--- src/rtl/capture_ctrl.sv ---
// rtl/capture_ctrl.sv - framebuffer write-port sequencer for camera capture and clear
//
// Owns the QQVGA framebuffer write port. When idle, a clear request fills every
// pixel with a constant colour. A start request arms a capture that waits for a
// VSYNC falling edge, which marks the start of a frame. During the frame, camera
// writes pass through to the framebuffer. At the VSYNC rising edge, which marks
// the end of the frame, the controller either stops or re-arms for the next frame.
//
// Optional feature macro: CAPTURE_CTRL_FRAMECHK_EN
//   Defined: counts accepted camera writes per frame and sets a sticky frame_err
//            if a frame ends with a count other than NPIX.
//   Undefined: frame_err is tied low.
//
// Ports:
//   PCLK, rst                    clock (rising edge), asynchronous active-high reset
//   VSYNC                        camera vertical sync, high between frames
//   start, stop, mode_cont       capture control pulses; mode_cont is sampled with start
//   clr_req, clr_color           clear request pulse and fill colour
//   cam_px_wr/addr/data          camera writer strobe, address and data
//   fb_wr/addr/data              registered framebuffer write port
//   busy                         high whenever not idle
//   frame_done                   one-cycle pulse at each captured frame end
//   frame_cnt                    captured frame count, wraps at 256
//   frame_err                    sticky per-frame pixel-count mismatch
module capture_ctrl #(
    parameter int AW   = 15,
    parameter int DW   = 3,
    parameter int NPIX = 19200
) (
    input  logic          PCLK,
    input  logic          rst,
    input  logic          VSYNC,
    input  logic          start,
    input  logic          stop,
    input  logic          mode_cont,
    input  logic          clr_req,
    input  logic [DW-1:0] clr_color,
    input  logic          cam_px_wr,
    input  logic [AW-1:0] cam_px_addr,
    input  logic [DW-1:0] cam_px_data,
    output logic          fb_wr,
    output logic [AW-1:0] fb_addr,
    output logic [DW-1:0] fb_data,
    output logic          busy,
    output logic          frame_done,
    output logic [7:0]    frame_cnt,
    output logic          frame_err
);

    typedef enum logic [1:0] {
        S_IDLE,
        S_CLEAR,
        S_WAIT_VS,
        S_CAPTURE
    } state_t;

    localparam logic [AW:0] NPIX_W = (AW+1)'(NPIX);

    state_t        state_q, state_d;
    logic          vs_q;
    logic          vs_fall, vs_rise;
    logic          mode_q, mode_d;
    logic          stop_q, stop_d;
    logic [DW-1:0] color_q, color_d;
    logic [AW:0]   clr_cnt_q, clr_cnt_d;
    logic          fb_wr_q, fb_wr_d;
    logic [AW-1:0] fb_addr_q, fb_addr_d;
    logic [DW-1:0] fb_data_q, fb_data_d;
    logic          busy_q, busy_d;
    logic          frame_done_q, frame_done_d;
    logic [7:0]    frame_cnt_q, frame_cnt_d;
    logic          cam_ok;

    assign vs_fall = vs_q & ~VSYNC;
    assign vs_rise = ~vs_q & VSYNC;

    // A camera write is accepted only if its address is inside the frame.
    assign cam_ok = cam_px_wr && ({1'b0, cam_px_addr} < NPIX_W);

    always_ff @(posedge PCLK or posedge rst) begin
        if (rst) begin
            state_q      <= S_IDLE;
            vs_q         <= 1'b0;
            mode_q       <= 1'b0;
            stop_q       <= 1'b0;
            color_q      <= '0;
            clr_cnt_q    <= '0;
            fb_wr_q      <= 1'b0;
            fb_addr_q    <= '0;
            fb_data_q    <= '0;
            busy_q       <= 1'b0;
            frame_done_q <= 1'b0;
            frame_cnt_q  <= '0;
        end else begin
            state_q      <= state_d;
            vs_q         <= VSYNC;
            mode_q       <= mode_d;
            stop_q       <= stop_d;
            color_q      <= color_d;
            clr_cnt_q    <= clr_cnt_d;
            fb_wr_q      <= fb_wr_d;
            fb_addr_q    <= fb_addr_d;
            fb_data_q    <= fb_data_d;
            busy_q       <= busy_d;
            frame_done_q <= frame_done_d;
            frame_cnt_q  <= frame_cnt_d;
        end
    end

    always_comb begin
        state_d      = state_q;
        mode_d       = mode_q;
        stop_d       = stop_q;
        color_d      = color_q;
        clr_cnt_d    = clr_cnt_q;
        fb_wr_d      = 1'b0;
        fb_addr_d    = fb_addr_q;
        fb_data_d    = fb_data_q;
        frame_done_d = 1'b0;
        frame_cnt_d  = frame_cnt_q;

        case (state_q)
            S_IDLE: begin
                // A clear request takes priority, and a simultaneous start is dropped.
                if (clr_req) begin
                    state_d   = S_CLEAR;
                    color_d   = clr_color;
                    clr_cnt_d = '0;
                end else if (start) begin
                    state_d = S_WAIT_VS;
                    mode_d  = mode_cont;
                    stop_d  = 1'b0;
                end
            end
            S_CLEAR: begin
                // The counter runs one past the last pixel so that busy drops
                // on the cycle after the final write.
                if (clr_cnt_q == NPIX_W) begin
                    state_d = S_IDLE;
                end else begin
                    fb_wr_d   = 1'b1;
                    fb_addr_d = clr_cnt_q[AW-1:0];
                    fb_data_d = color_q;
                    clr_cnt_d = clr_cnt_q + 1'b1;
                end
            end
            S_WAIT_VS: begin
                if (stop) begin
                    state_d = S_IDLE;
                end else if (vs_fall) begin
                    state_d = S_CAPTURE;
                end
            end
            S_CAPTURE: begin
                if (cam_ok) begin
                    fb_wr_d   = 1'b1;
                    fb_addr_d = cam_px_addr;
                    fb_data_d = cam_px_data;
                end
                if (stop) begin
                    stop_d = 1'b1;
                end
                if (vs_rise) begin
                    frame_done_d = 1'b1;
                    frame_cnt_d  = frame_cnt_q + 8'd1;
                    state_d      = (mode_q && !stop_d) ? S_WAIT_VS : S_IDLE;
                end
            end
            default: state_d = S_IDLE;
        endcase

        busy_d = (state_d != S_IDLE);
    end

`ifdef CAPTURE_CTRL_FRAMECHK_EN
    logic [AW:0] pix_cnt_q, pix_cnt_d;
    logic [AW:0] pix_total;
    logic        err_q, err_d;

    always_ff @(posedge PCLK or posedge rst) begin
        if (rst) begin
            pix_cnt_q <= '0;
            err_q     <= 1'b0;
        end else begin
            pix_cnt_q <= pix_cnt_d;
            err_q     <= err_d;
        end
    end

    // The total includes a write that coincides with the frame-end edge.
    assign pix_total = pix_cnt_q + {{AW{1'b0}}, cam_ok};

    always_comb begin
        pix_cnt_d = pix_cnt_q;
        err_d     = err_q;
        case (state_q)
            S_IDLE: begin
                if (!clr_req && start) begin
                    err_d = 1'b0;
                end
            end
            S_WAIT_VS: pix_cnt_d = '0;
            S_CAPTURE: begin
                pix_cnt_d = pix_total;
                if (vs_rise && (pix_total != NPIX_W)) begin
                    err_d = 1'b1;
                end
            end
            default: ;
        endcase
    end

    assign frame_err = err_q;
`else
    assign frame_err = 1'b0;
`endif

    assign fb_wr      = fb_wr_q;
    assign fb_addr    = fb_addr_q;
    assign fb_data    = fb_data_q;
    assign busy       = busy_q;
    assign frame_done = frame_done_q;
    assign frame_cnt  = frame_cnt_q;

endmodule

--- config.mk ---
export PLATFORM = ihp-sg13g2
export DESIGN_NAME = capture_ctrl
export DESIGN_NICKNAME = d
export VERILOG_FILES = /design/src/rtl/capture_ctrl.sv
export SDC_FILE = /design/constraint.sdc
export NUM_CORES = 1
export LEC_CHECK = 0
export ABC_AREA = 1
export BUFFER_PORTS_ARGS = -buffer_cell sg13g2_buf_2
export CAP_MARGIN = 20
export CORE_MARGIN = 18
export CORE_UTILIZATION = 43
export CTS_CLUSTER_SIZE = 6
export DETAILED_ROUTE_END_ITERATION = 10
export PLACE_DENSITY = 0.78
export SETUP_SLACK_MARGIN = 0.2
export SYNTH_ARGS = -nofsm -noshare
export SYNTH_HDL_FRONTEND = slang
export SYNTH_SLANG_ARGS = --single-unit
--- constraint.sdc ---
create_clock -name PCLK -period 1.6 [get_ports PCLK]
set_input_delay 0.32 -clock PCLK [delete_from_list [all_inputs] [get_ports PCLK]]
set_output_delay 0.32 -clock PCLK [all_outputs]
set_load 0.005 [all_outputs]
==> flow_summary.ini, run 1 <==
[critical_path]
critPathLaunchType = flop
slowest_delay_ns = 0.25
worstPathMaxFanout = 7
critPathKind = reg -> reg
end_kind = flop
crit_arrival_ns = 1.41
worst-path-stages = 9
critical-path-slowest-cell = dfrbpq_1
crit_chain = nand2_2, inv_1, nand3_1, nand2_2, buf_4, buf_1, buf_1, nor2_1, a21oi_1
cpLargestDelayFamily = buffers and inverters
r2r_cells = 9
critPathBufInv = 4
crit_required_ns = 1.71

[layout]
nNetsFinal = 411
drive_gt1_frac = 0.222
fin_util = 0.517
areaGrowthSynthToFinish_pct = 17.8
fillers = 624
layout_common_cells = buf_2, dfrbpq_1, nand2_1, nor2_1, inv_1
n_antenna_cell = 0
final_common_cell = buf_2

[floorplanning]
dieHeight_um = 140
dieWidth_um = 140
ioPinCount = 59
taps = 0
fp.coreArea_um2 = 10600
die_area_um2 = 19600
row_count = 27
start_util = 0.439

[synth]
yosys.area.top_type = dfrbpq_1
ys_ff_latch = 53
synth_ff_type = dfrbpq_1
syn_area_um2 = 4650
synth_top_area_frac = 0.559
ys_types = 27
ys_top_cells_by_area = dfrbpq_1, nand2_1, o21ai_1, nor2_1, a21oi_1
syn-num-nets = 323
synth_seq_area_share = 0.559
syn-mean-instance-area_um2 = 15.8
synthCells = 294
ys.warnings.count = 1

[routing]
wirelength_um = 8740
metal4_length_um = 233
dr.pass1.iters = 4
ant_nets = 0
vias = 2229
wl_metal3_um = 3620
drt-initial-drc-count = 113
drc_errors = 0
wl_per_cell_um = 22.8
wl_metal2_um = 4890
routed_via_density = 5.82

[clock_network]
clk_path_buf_depth = 2
cts_tree = built
cts_inserted_buffers = 9
clk_pin_slew_worst_paths_ns = 0.05
h-tree-depth = 3
cts_hold_buf = 0
cts-root-buf = buf_4
clock_sinks = 53
clock_latency_ns = 0.24

[sta]
setup_viol = 0
fmax_ghz = 0.769
fin_crit_sh = 0.813
period_needed_ns = 1.30
slew-limit-headroom = 0.910
fanout_violations = 0
fin_skew_ns = 0.00378
slew_viol_final = 0
finalSetupTns_ns = 0
worstMarginPinSlew_ns = 0.224
rsz0062_at_grt = no
hold_viol_final = 0

[place]
gp_congestion = 0.445
hpwl_um = 7020
numPortBuffers = 57

[global_route]
grt_pass1_wl_um = 13500
grt_pass1_vias = 2172
gr-total-overflow = 0
antenna_found_initial = 0
grt_start_max_net_pins = 9
track_usage = 0.0618

[pwr]
peakVddDrop_v = 0.00967
switching_power_mw = 1.18
clkPwrFrac = 0.112
p_leak_nw = 344
p_per_area_nw_per_um2 = 805
internal_power_mw = 3.22
seqPwrFrac = 0.600
combPwrFrac = 0.287
sw_frac_of_total = 0.269

[status]
status = finished clean

[min_path]
holdPathStages = 1
hold_class = in -> reg

[flow_run]
maxCapViolCount = 0
-- registers in the layout, indices dropped and copies added (netlist names) --
name	flops
fb_addr	15
fb_wr	1
stop_q	1
fb_data	3
state_q	2
busy	1
frame_done	1
color_q	3
frame_cnt	8
vs_q	1
mode_q	1
clr_cnt_q	16
-- metal layers --
metal   vias to the layer above  track usage  part of all wire
Metal1                     1177            -                 -
Metal2                     1007        0.170              0.56
Metal3                       45       0.0875              0.41
Metal4                        0            0             0.027
Metal5                        -            0                 0
-- Yosys cell counts, types with 4 or more instances --
cell type   n
dfrbpq_1   53
mux2_1      4
nand2_1    44
nand4_1     5
nor2_1     36
nand2_2     4
nor3_1      8
nand2b_1    6
buf_1       5
nor2_2      4
buf_2       5
a21oi_1    28
xor2_1      4
inv_1      28
o21ai_1    29
nor2b_1     5
nand3_1    12
-- path summary, 6_finish.rpt --
| check | slack, ns | end | startpoint |
|---|---|---|---|
| min in group asynchronous | 0.34 | clr_cnt_q[3] | rst |
| setup reg to reg | 0.30 | fb_data[1] | state_q[1] |
| hold reg to reg | 0.28 | frame_cnt[7] | frame_cnt[7] |
| max in group asynchronous | 0.80 | fb_addr[4] | rst |
| setup / recovery | 0.30 | fb_data[1] | state_q[1] |
| hold / removal | 0.18 | vs_q | VSYNC |
-- worst reg2reg max path, delay by kind of cell (launching register included) --
| kind | cells | stage delay [ns] |
|---|---|---|
| compound gates | 1 | 0.06 |
| buf+inv | 4 | 0.48 |
| flops | 1 | 0.25 |
| simple gates | 4 | 0.39 |
-- cell type report --
cell class	count	area (um^2)	area share
timing repair buffer	87	755	0.138
multi-input combinational	200	1790	0.328
inverter	30	172	0.0315
tie	1	7.26	0.00133
clock inverter	3	16.3	0.00298
sequential	53	2600	0.474
clock buffer	9	131	0.0239
-- timing repair --
| item | 4_1_cts | 5_1_grt |
|---|---|---|
| setup buffers | 0 | 4 |
| gates resized for setup | 0 | 1 |
| setup endpoints to repair | 0 | 7 |
-- power by group through the flow --
| stage | Combinational (mW) | Sequential (mW) | Clock (mW) |
|---|---|---|---|
| floorplan | 0.752 | 2.64 | 0 |
| global placement | 1.20 | 2.66 | 0 |
| detailed placement | 1.24 | 2.67 | 0 |
| CTS | 1.24 | 2.65 | 0.509 |
| global route | 1.42 | 2.69 | 0.557 |
| finish | 1.27 | 2.65 | 0.495 |
-- through the flow --
step	instance area, um^2	worst slack [ns]	cells	hold slack [ns]	total power, mW
detailed placement	5290	0.259	367	0.270	3.91
CTS	5430	0.238	379	0.168	4.40
global route	5470	0.188	383	0.140	4.66
global placement	5290	0.319	367	0.266	3.86
finish	5470	0.299	383	0.178	4.41
floorplan	4650	0.480	294	0.264	3.39
-- kinds of logic (layout without fill, tap and decap cells) --
kind of cell,Yosys count,in the layout,share of synthesized area
buffers and inverters,40,129,0.0543
other,1,1,0.00156
and+or+nand+nor,133,133,0.240
muxes,4,4,0.0156
xor gates and xnor gates,6,6,0.0187
DFF,53,53,0.559
AOI/OAI and AO/OA,57,57,0.111
Note: power is estimated with default switching activity, not from simulation.
==> inputs of run 2 (changes only) <==
--- a/config.mk
+++ b/config.mk
@@ -12,7 +12,7 @@
 export CORE_UTILIZATION = 43
 export CTS_CLUSTER_SIZE = 6
 export DETAILED_ROUTE_END_ITERATION = 10
-export PLACE_DENSITY = 0.78
+export PLACE_DENSITY = 0.81
 export SETUP_SLACK_MARGIN = 0.2
 export SYNTH_ARGS = -nofsm -noshare
 export SYNTH_HDL_FRONTEND = slang
==> constraint.sdc (replaced) <==
create_clock -name PCLK -period 1.1 [get_ports PCLK]
set_input_delay 0.22 -clock PCLK [delete_from_list [all_inputs] [get_ports PCLK]]
set_output_delay 0.22 -clock PCLK [all_outputs]
set_load 0.005 [all_outputs]
==> run 2 against run 1 <==
The run now ends with setup timing unresolved. Critical path depth increased by 1. Core utilization grew 12 points. Count of clock-buffer cells in the layout up 4. Non-clock buffer count is 66 higher. Final cell count grew 18%. First-iteration DRC count increased by 120%.
==> flow_summary.ini, run 2 (synthesis gave the netlist of run 1 again) <==
[clock_network]
cts_inserted_buffers = 9
clock_sinks = 53
cts_tree = built
clock_latency_ns = 0.25
clk_path_buf_depth = 2
cts_hold_buf = 0
clk_pin_slew_worst_paths_ns = 0.06
cts-root-buf = buf_4
h-tree-depth = 3

[sta]
setup_ws_ns = -0.0811
worstMarginPinSlew_ns = 0.222
fin_crit_sh = 1.07
finalSetupTns_ns = -0.454
slew-limit-headroom = 0.911
hold_viol_final = 0
fmax_ghz = 0.847
setup_viol = 15
fin_skew_ns = 0.0122
slew_viol_final = 0
rsz0062_at_grt = yes
period_needed_ns = 1.18
fanout_violations = 0

[layout]
areaGrowthSynthToFinish_pct = 44.3
largest_register_ffs = 16
nNetsFinal = 477
final_common_cell = buf_2
instances_no_fill = 453
n_antenna_cell = 0
fin_util = 0.634
largest-register = clr_cnt_q
drive_gt1_frac = 0.442
post-route-cell-area_um2 = 6700
layout_common_cells = buf_2, buf_1, dfrbpq_1, nor2_2
fillers = 498

[floorplanning]
dieHeight_um = 140
ioPinCount = 59
fp.coreArea_um2 = 10600
die_area_um2 = 19600
taps = 0
dieWidth_um = 140
row_count = 27
start_util = 0.439

[critical_path]
crit_arrival_ns = 1.31
end_kind = flop
critPathLaunchType = flop
r2r-start = clr_cnt_q[0]
critPathKind = reg -> reg
crit_end = clr_cnt_q[11]
r2r_slack_ns = -0.08
timing.rr.end = clr_cnt_q[11]
cpLargestDelayFamily = simple AND/OR/NAND/NOR gates
r2r_cells = 10
critPathBufInv = 3
critical-path-slowest-cell = dfrbpq_2
worstPathMaxFanout = 4
crit_chain = nand2_2, inv_4, nand4_1, buf_2, nor2_2, nand3_1, buf_1, nor2b_1, nor2b_1, nor2_2
crit_required_ns = 1.23
worst-path-stages = 10
startpoint = clr_cnt_q[0]
slowest_delay_ns = 0.22

[pwr]
p_per_area_nw_per_um2 = 1200
p_leak_nw = 302
peakVddDrop_v = 0.0157

[global_route]
gr-total-overflow = 0
grt_pass1_vias = 2567
antenna_found_initial = 0
track_usage = 0.0754
grt_pass1_wl_um = 16500
grt_start_max_net_pins = 9

[routing]
drt-initial-drc-count = 250
vias = 2727
metal4_length_um = 1200
wirelength_um = 11800
dr.pass1.iters = 5
routed_via_density = 6.02
ant_nets = 0
wl_metal2_um = 6240
drc_errors = 0
wl_per_cell_um = 26.0
wl_metal3_um = 4320

[status]
status = finished with violations
violations = setup timing

[place]
hpwl_um = 7700
numPortBuffers = 57
dp_cells = 394
place_area_um2 = 5650
pre_cts_slack_ns = -0.0604
gp_congestion = 0.456

[flow_run]
maxCapViolCount = 0

[min_path]
hold_class = in -> reg
[run 2: area by class of cell]
class,count,area (um^2),area share
Sequential cell,53,2630,0.392
Multi-Input combinational cell,200,2070,0.308
Timing Repair Buffer,153,1620,0.242
Inverter,30,207,0.0309
Clock buffer,13,160,0.0238
Clock inverter,3,16.3,0.00244
Tie cell,1,7.26,0.00108
[run 2: per-stage QoR]
stage          power [mW]  hold WS, ns
5_1_grt              8.40       0.0515
3_3_place_gp         5.97        0.265
2_1_floorplan        5.31        0.252
6_report             8.02       0.0794
4_1_cts              7.15       0.0721
3_5_place_dp         6.07        0.284
[run 2: power breakdown]
| group | total (mW) | switching, mW | internal [mW] |
|---|---|---|---|
| Sequential | 3.93 | 0.320 | 3.61 |
| Clock | 0.794 | 0.442 | 0.351 |
| Combinational | 3.30 | 1.51 | 1.78 |
[run 2: routing by layer]
| metal | GRT usage | up-vias | part of all wire |
|---|---|---|---|
| Metal4 | 0.00885 | 2 | 0.10 |
| Metal2 | 0.211 | 1235 | 0.53 |
| Metal5 | 0 | - | 0.00093 |
| Metal3 | 0.0973 | 176 | 0.37 |
| Metal1 | - | 1314 | - |
[run 2: worst min path at each step]
stage,slack [ns],to,start,cells after the start
2_1_floorplan,0.25,vs_q,VSYNC,0
3_3_place_gp,0.27,frame_cnt[7],frame_cnt[7],1
3_5_place_dp,0.28,frame_cnt[4],frame_cnt[4],1
4_1_cts,0.07,vs_q,VSYNC,1
5_1_grt,0.05,vs_q,VSYNC,1
6_report,0.08,vs_q,VSYNC,1
[run 2: worst register-to-register path: cells and delay by family (launching register included)]
kind                   cells  stage delay (ns)
DFF                        1             0.22
buffers and inverters      3             0.26
and+or+nand+nor            7             0.59
[run 2: what timing repair did]
item / 4_1_cts / 5_1_grt
setup endpoints to repair: 41 / 45
pin swaps: 15 / 13
gates resized for setup: 31 / 68
gates cloned: 0 / 0
setup buffers: 29 / 14
==> inputs of run 3 (changes only) <==
--- a/config.mk
+++ b/config.mk
@@ -10,6 +10,7 @@
 export CAP_MARGIN = 20
 export CORE_MARGIN = 18
 export CORE_UTILIZATION = 43
+export CTS_BUF_LIST = sg13g2_buf_8
 export CTS_CLUSTER_SIZE = 6
 export DETAILED_ROUTE_END_ITERATION = 10
 export PLACE_DENSITY = 0.81
==> run 3 against run 2 <==
The run still ends with setup timing unresolved. Flip-flop and latch count unchanged. Non-clock buffer count shrank 6. Die area is the same.
==> flow_summary.ini, run 3 (synthesis gave the netlist of run 1 again) <==
[status]
status = finished with violations
violations = setup timing

[sta]
fmax_ghz = 0.880
setup_viol = 1
worstMarginPinSlew_ns = 0.216
finalSetupTns_ns = -0.0367
period_needed_ns = 1.14
setup_ws_ns = -0.0367
rsz0062_at_grt = yes
slew-limit-headroom = 0.914
slew_viol_final = 0
holdWs_ns = 0.144
fanout_violations = 0
fin_skew_ns = 0.00746
fin_crit_sh = 1.03
hold_viol_final = 0

[clock_network]
clock_latency_ns = 0.18
cts_hold_buf = 0
cts_tree = built
cts-root-buf = buf_8
clock_sinks = 53
cts_inserted_buffers = 9
h-tree-depth = 3
clk_path_buf_depth = 2
clk_pin_slew_worst_paths_ns = 0.04

[routing]
drt-initial-drc-count = 218
vias = 2624
wirelength_um = 10900
wl_per_cell_um = 24.4
routed_via_density = 5.87
drc_errors = 0
ant_nets = 0
dr.pass1.iters = 4

[floorplanning]
ioPinCount = 59
row_count = 27
die_area_um2 = 19600
start_util = 0.439
dieHeight_um = 140
dieWidth_um = 140
fp.coreArea_um2 = 10600
taps = 0

[critical_path]
end_kind = flop
critPathKind = reg -> reg
worstPathMaxFanout = 4
startpoint = clr_cnt_q[2]
r2r_cells = 12
timing.rr.end = clr_cnt_q[0]
crit_end = clr_cnt_q[0]
crit_required_ns = 1.14
critPathLaunchType = flop
r2r-start = clr_cnt_q[2]
crit_arrival_ns = 1.18
r2r_slack_ns = -0.04

[layout]
largest_register_ffs = 16
final_common_cell = buf_2
drive_gt1_frac = 0.434
seq_area_um2 = 2620
n_antenna_cell = 0
nNetsFinal = 471
multiInputGateArea_um2 = 2030
areaGrowthSynthToFinish_pct = 44.2
largest-register = clr_cnt_q
layout_common_cells = buf_2, buf_1, dfrbpq_1, nand2_1, nor2_2
fillers = 492

[pwr]
switching_power_mw = 2.29
clkPwrFrac = 0.133
combPwrFrac = 0.396
seqPwrFrac = 0.472
p_per_area_nw_per_um2 = 1250
internal_power_mw = 6.06
peakVddDrop_v = 0.0162
power.total_mw = 8.34
sw_frac_of_total = 0.274
p_leak_nw = 305

[global_route]
antenna_found_initial = 0
track_usage = 0.0743
grt_start_max_net_pins = 9
gr-total-overflow = 0
grt_pass1_vias = 2587
grt_pass1_wl_um = 16300

[flow_run]
maxCapViolCount = 0

[place]
numPortBuffers = 57
hpwl_um = 7700
gp_congestion = 0.456

[min_path]
hold_class = in -> reg
run 3: how the worst min path moves through the flow:
stage | startpoint | to | cells past startpoint
2_1_floorplan | VSYNC | vs_q | 0
5_1_grt | VSYNC | vs_q | 1
3_5_place_dp | frame_cnt[4] | frame_cnt[4] | 1
3_3_place_gp | frame_cnt[7] | frame_cnt[7] | 1
6_report | VSYNC | vs_q | 1
4_1_cts | VSYNC | vs_q | 1
run 3: area by class of cell:
cell class,instances,area share
clock buffer,9,0.0317
clock inverter,7,0.00569
inverter,30,0.0309
multi-input combinational,200,0.303
sequential,53,0.392
tie,1,0.00108
timing repair buffer,147,0.236
run 3: metrics by stage:
step,utilization,worst slack (ns),instances,cell area [um^2]
final,0.633,-0.0367,447,6700
after floorplan,-,0.0958,294,4880
after CTS,0.592,0.0405,440,6260
after detailed placement,0.534,-0.0604,394,5650
after global placement,0.534,-0.0134,394,5650
after global routing,0.633,-0.0932,447,6700
run 3: power groups by stage:
| stage | Combinational, mW | Sequential [mW] | Clock [mW] |
|---|---|---|---|
| floorplan | 1.42 | 3.88 | 0 |
| global placement | 2.07 | 3.90 | 0 |
| detailed placement | 2.14 | 3.93 | 0 |
| CTS | 2.47 | 3.92 | 1.12 |
| global route | 3.53 | 3.99 | 1.20 |
| finish | 3.30 | 3.94 | 1.11 |
run 3: critical path, cell delays in order (launching register included):
cell	delay [ns]
dfrbpq_2	0.20
buf_1	0.09
nor2_2	0.03
nand2_2	0.03
nor2_2	0.03
nand2_2	0.04
nand2_2	0.09
buf_2	0.11
buf_2	0.08
buf_2	0.07
buf_2	0.07
buf_2	0.07
o21ai_1	0.10
run 3: routing by layer:
layer   vias up  wire (um)  global-route usage
Metal1     1308          -                   -
Metal3      125       4130               0.101
Metal2     1191       5940               0.201
Metal4        0        860             0.00814
Metal5        -          0                   0
run 3: repair_timing:
item,CTS,global route
setup buffers,30,7
gates resized for setup,28,64
endpoints found under the hold margin,0,0
pin swaps,16,14
setup endpoints to repair,40,48
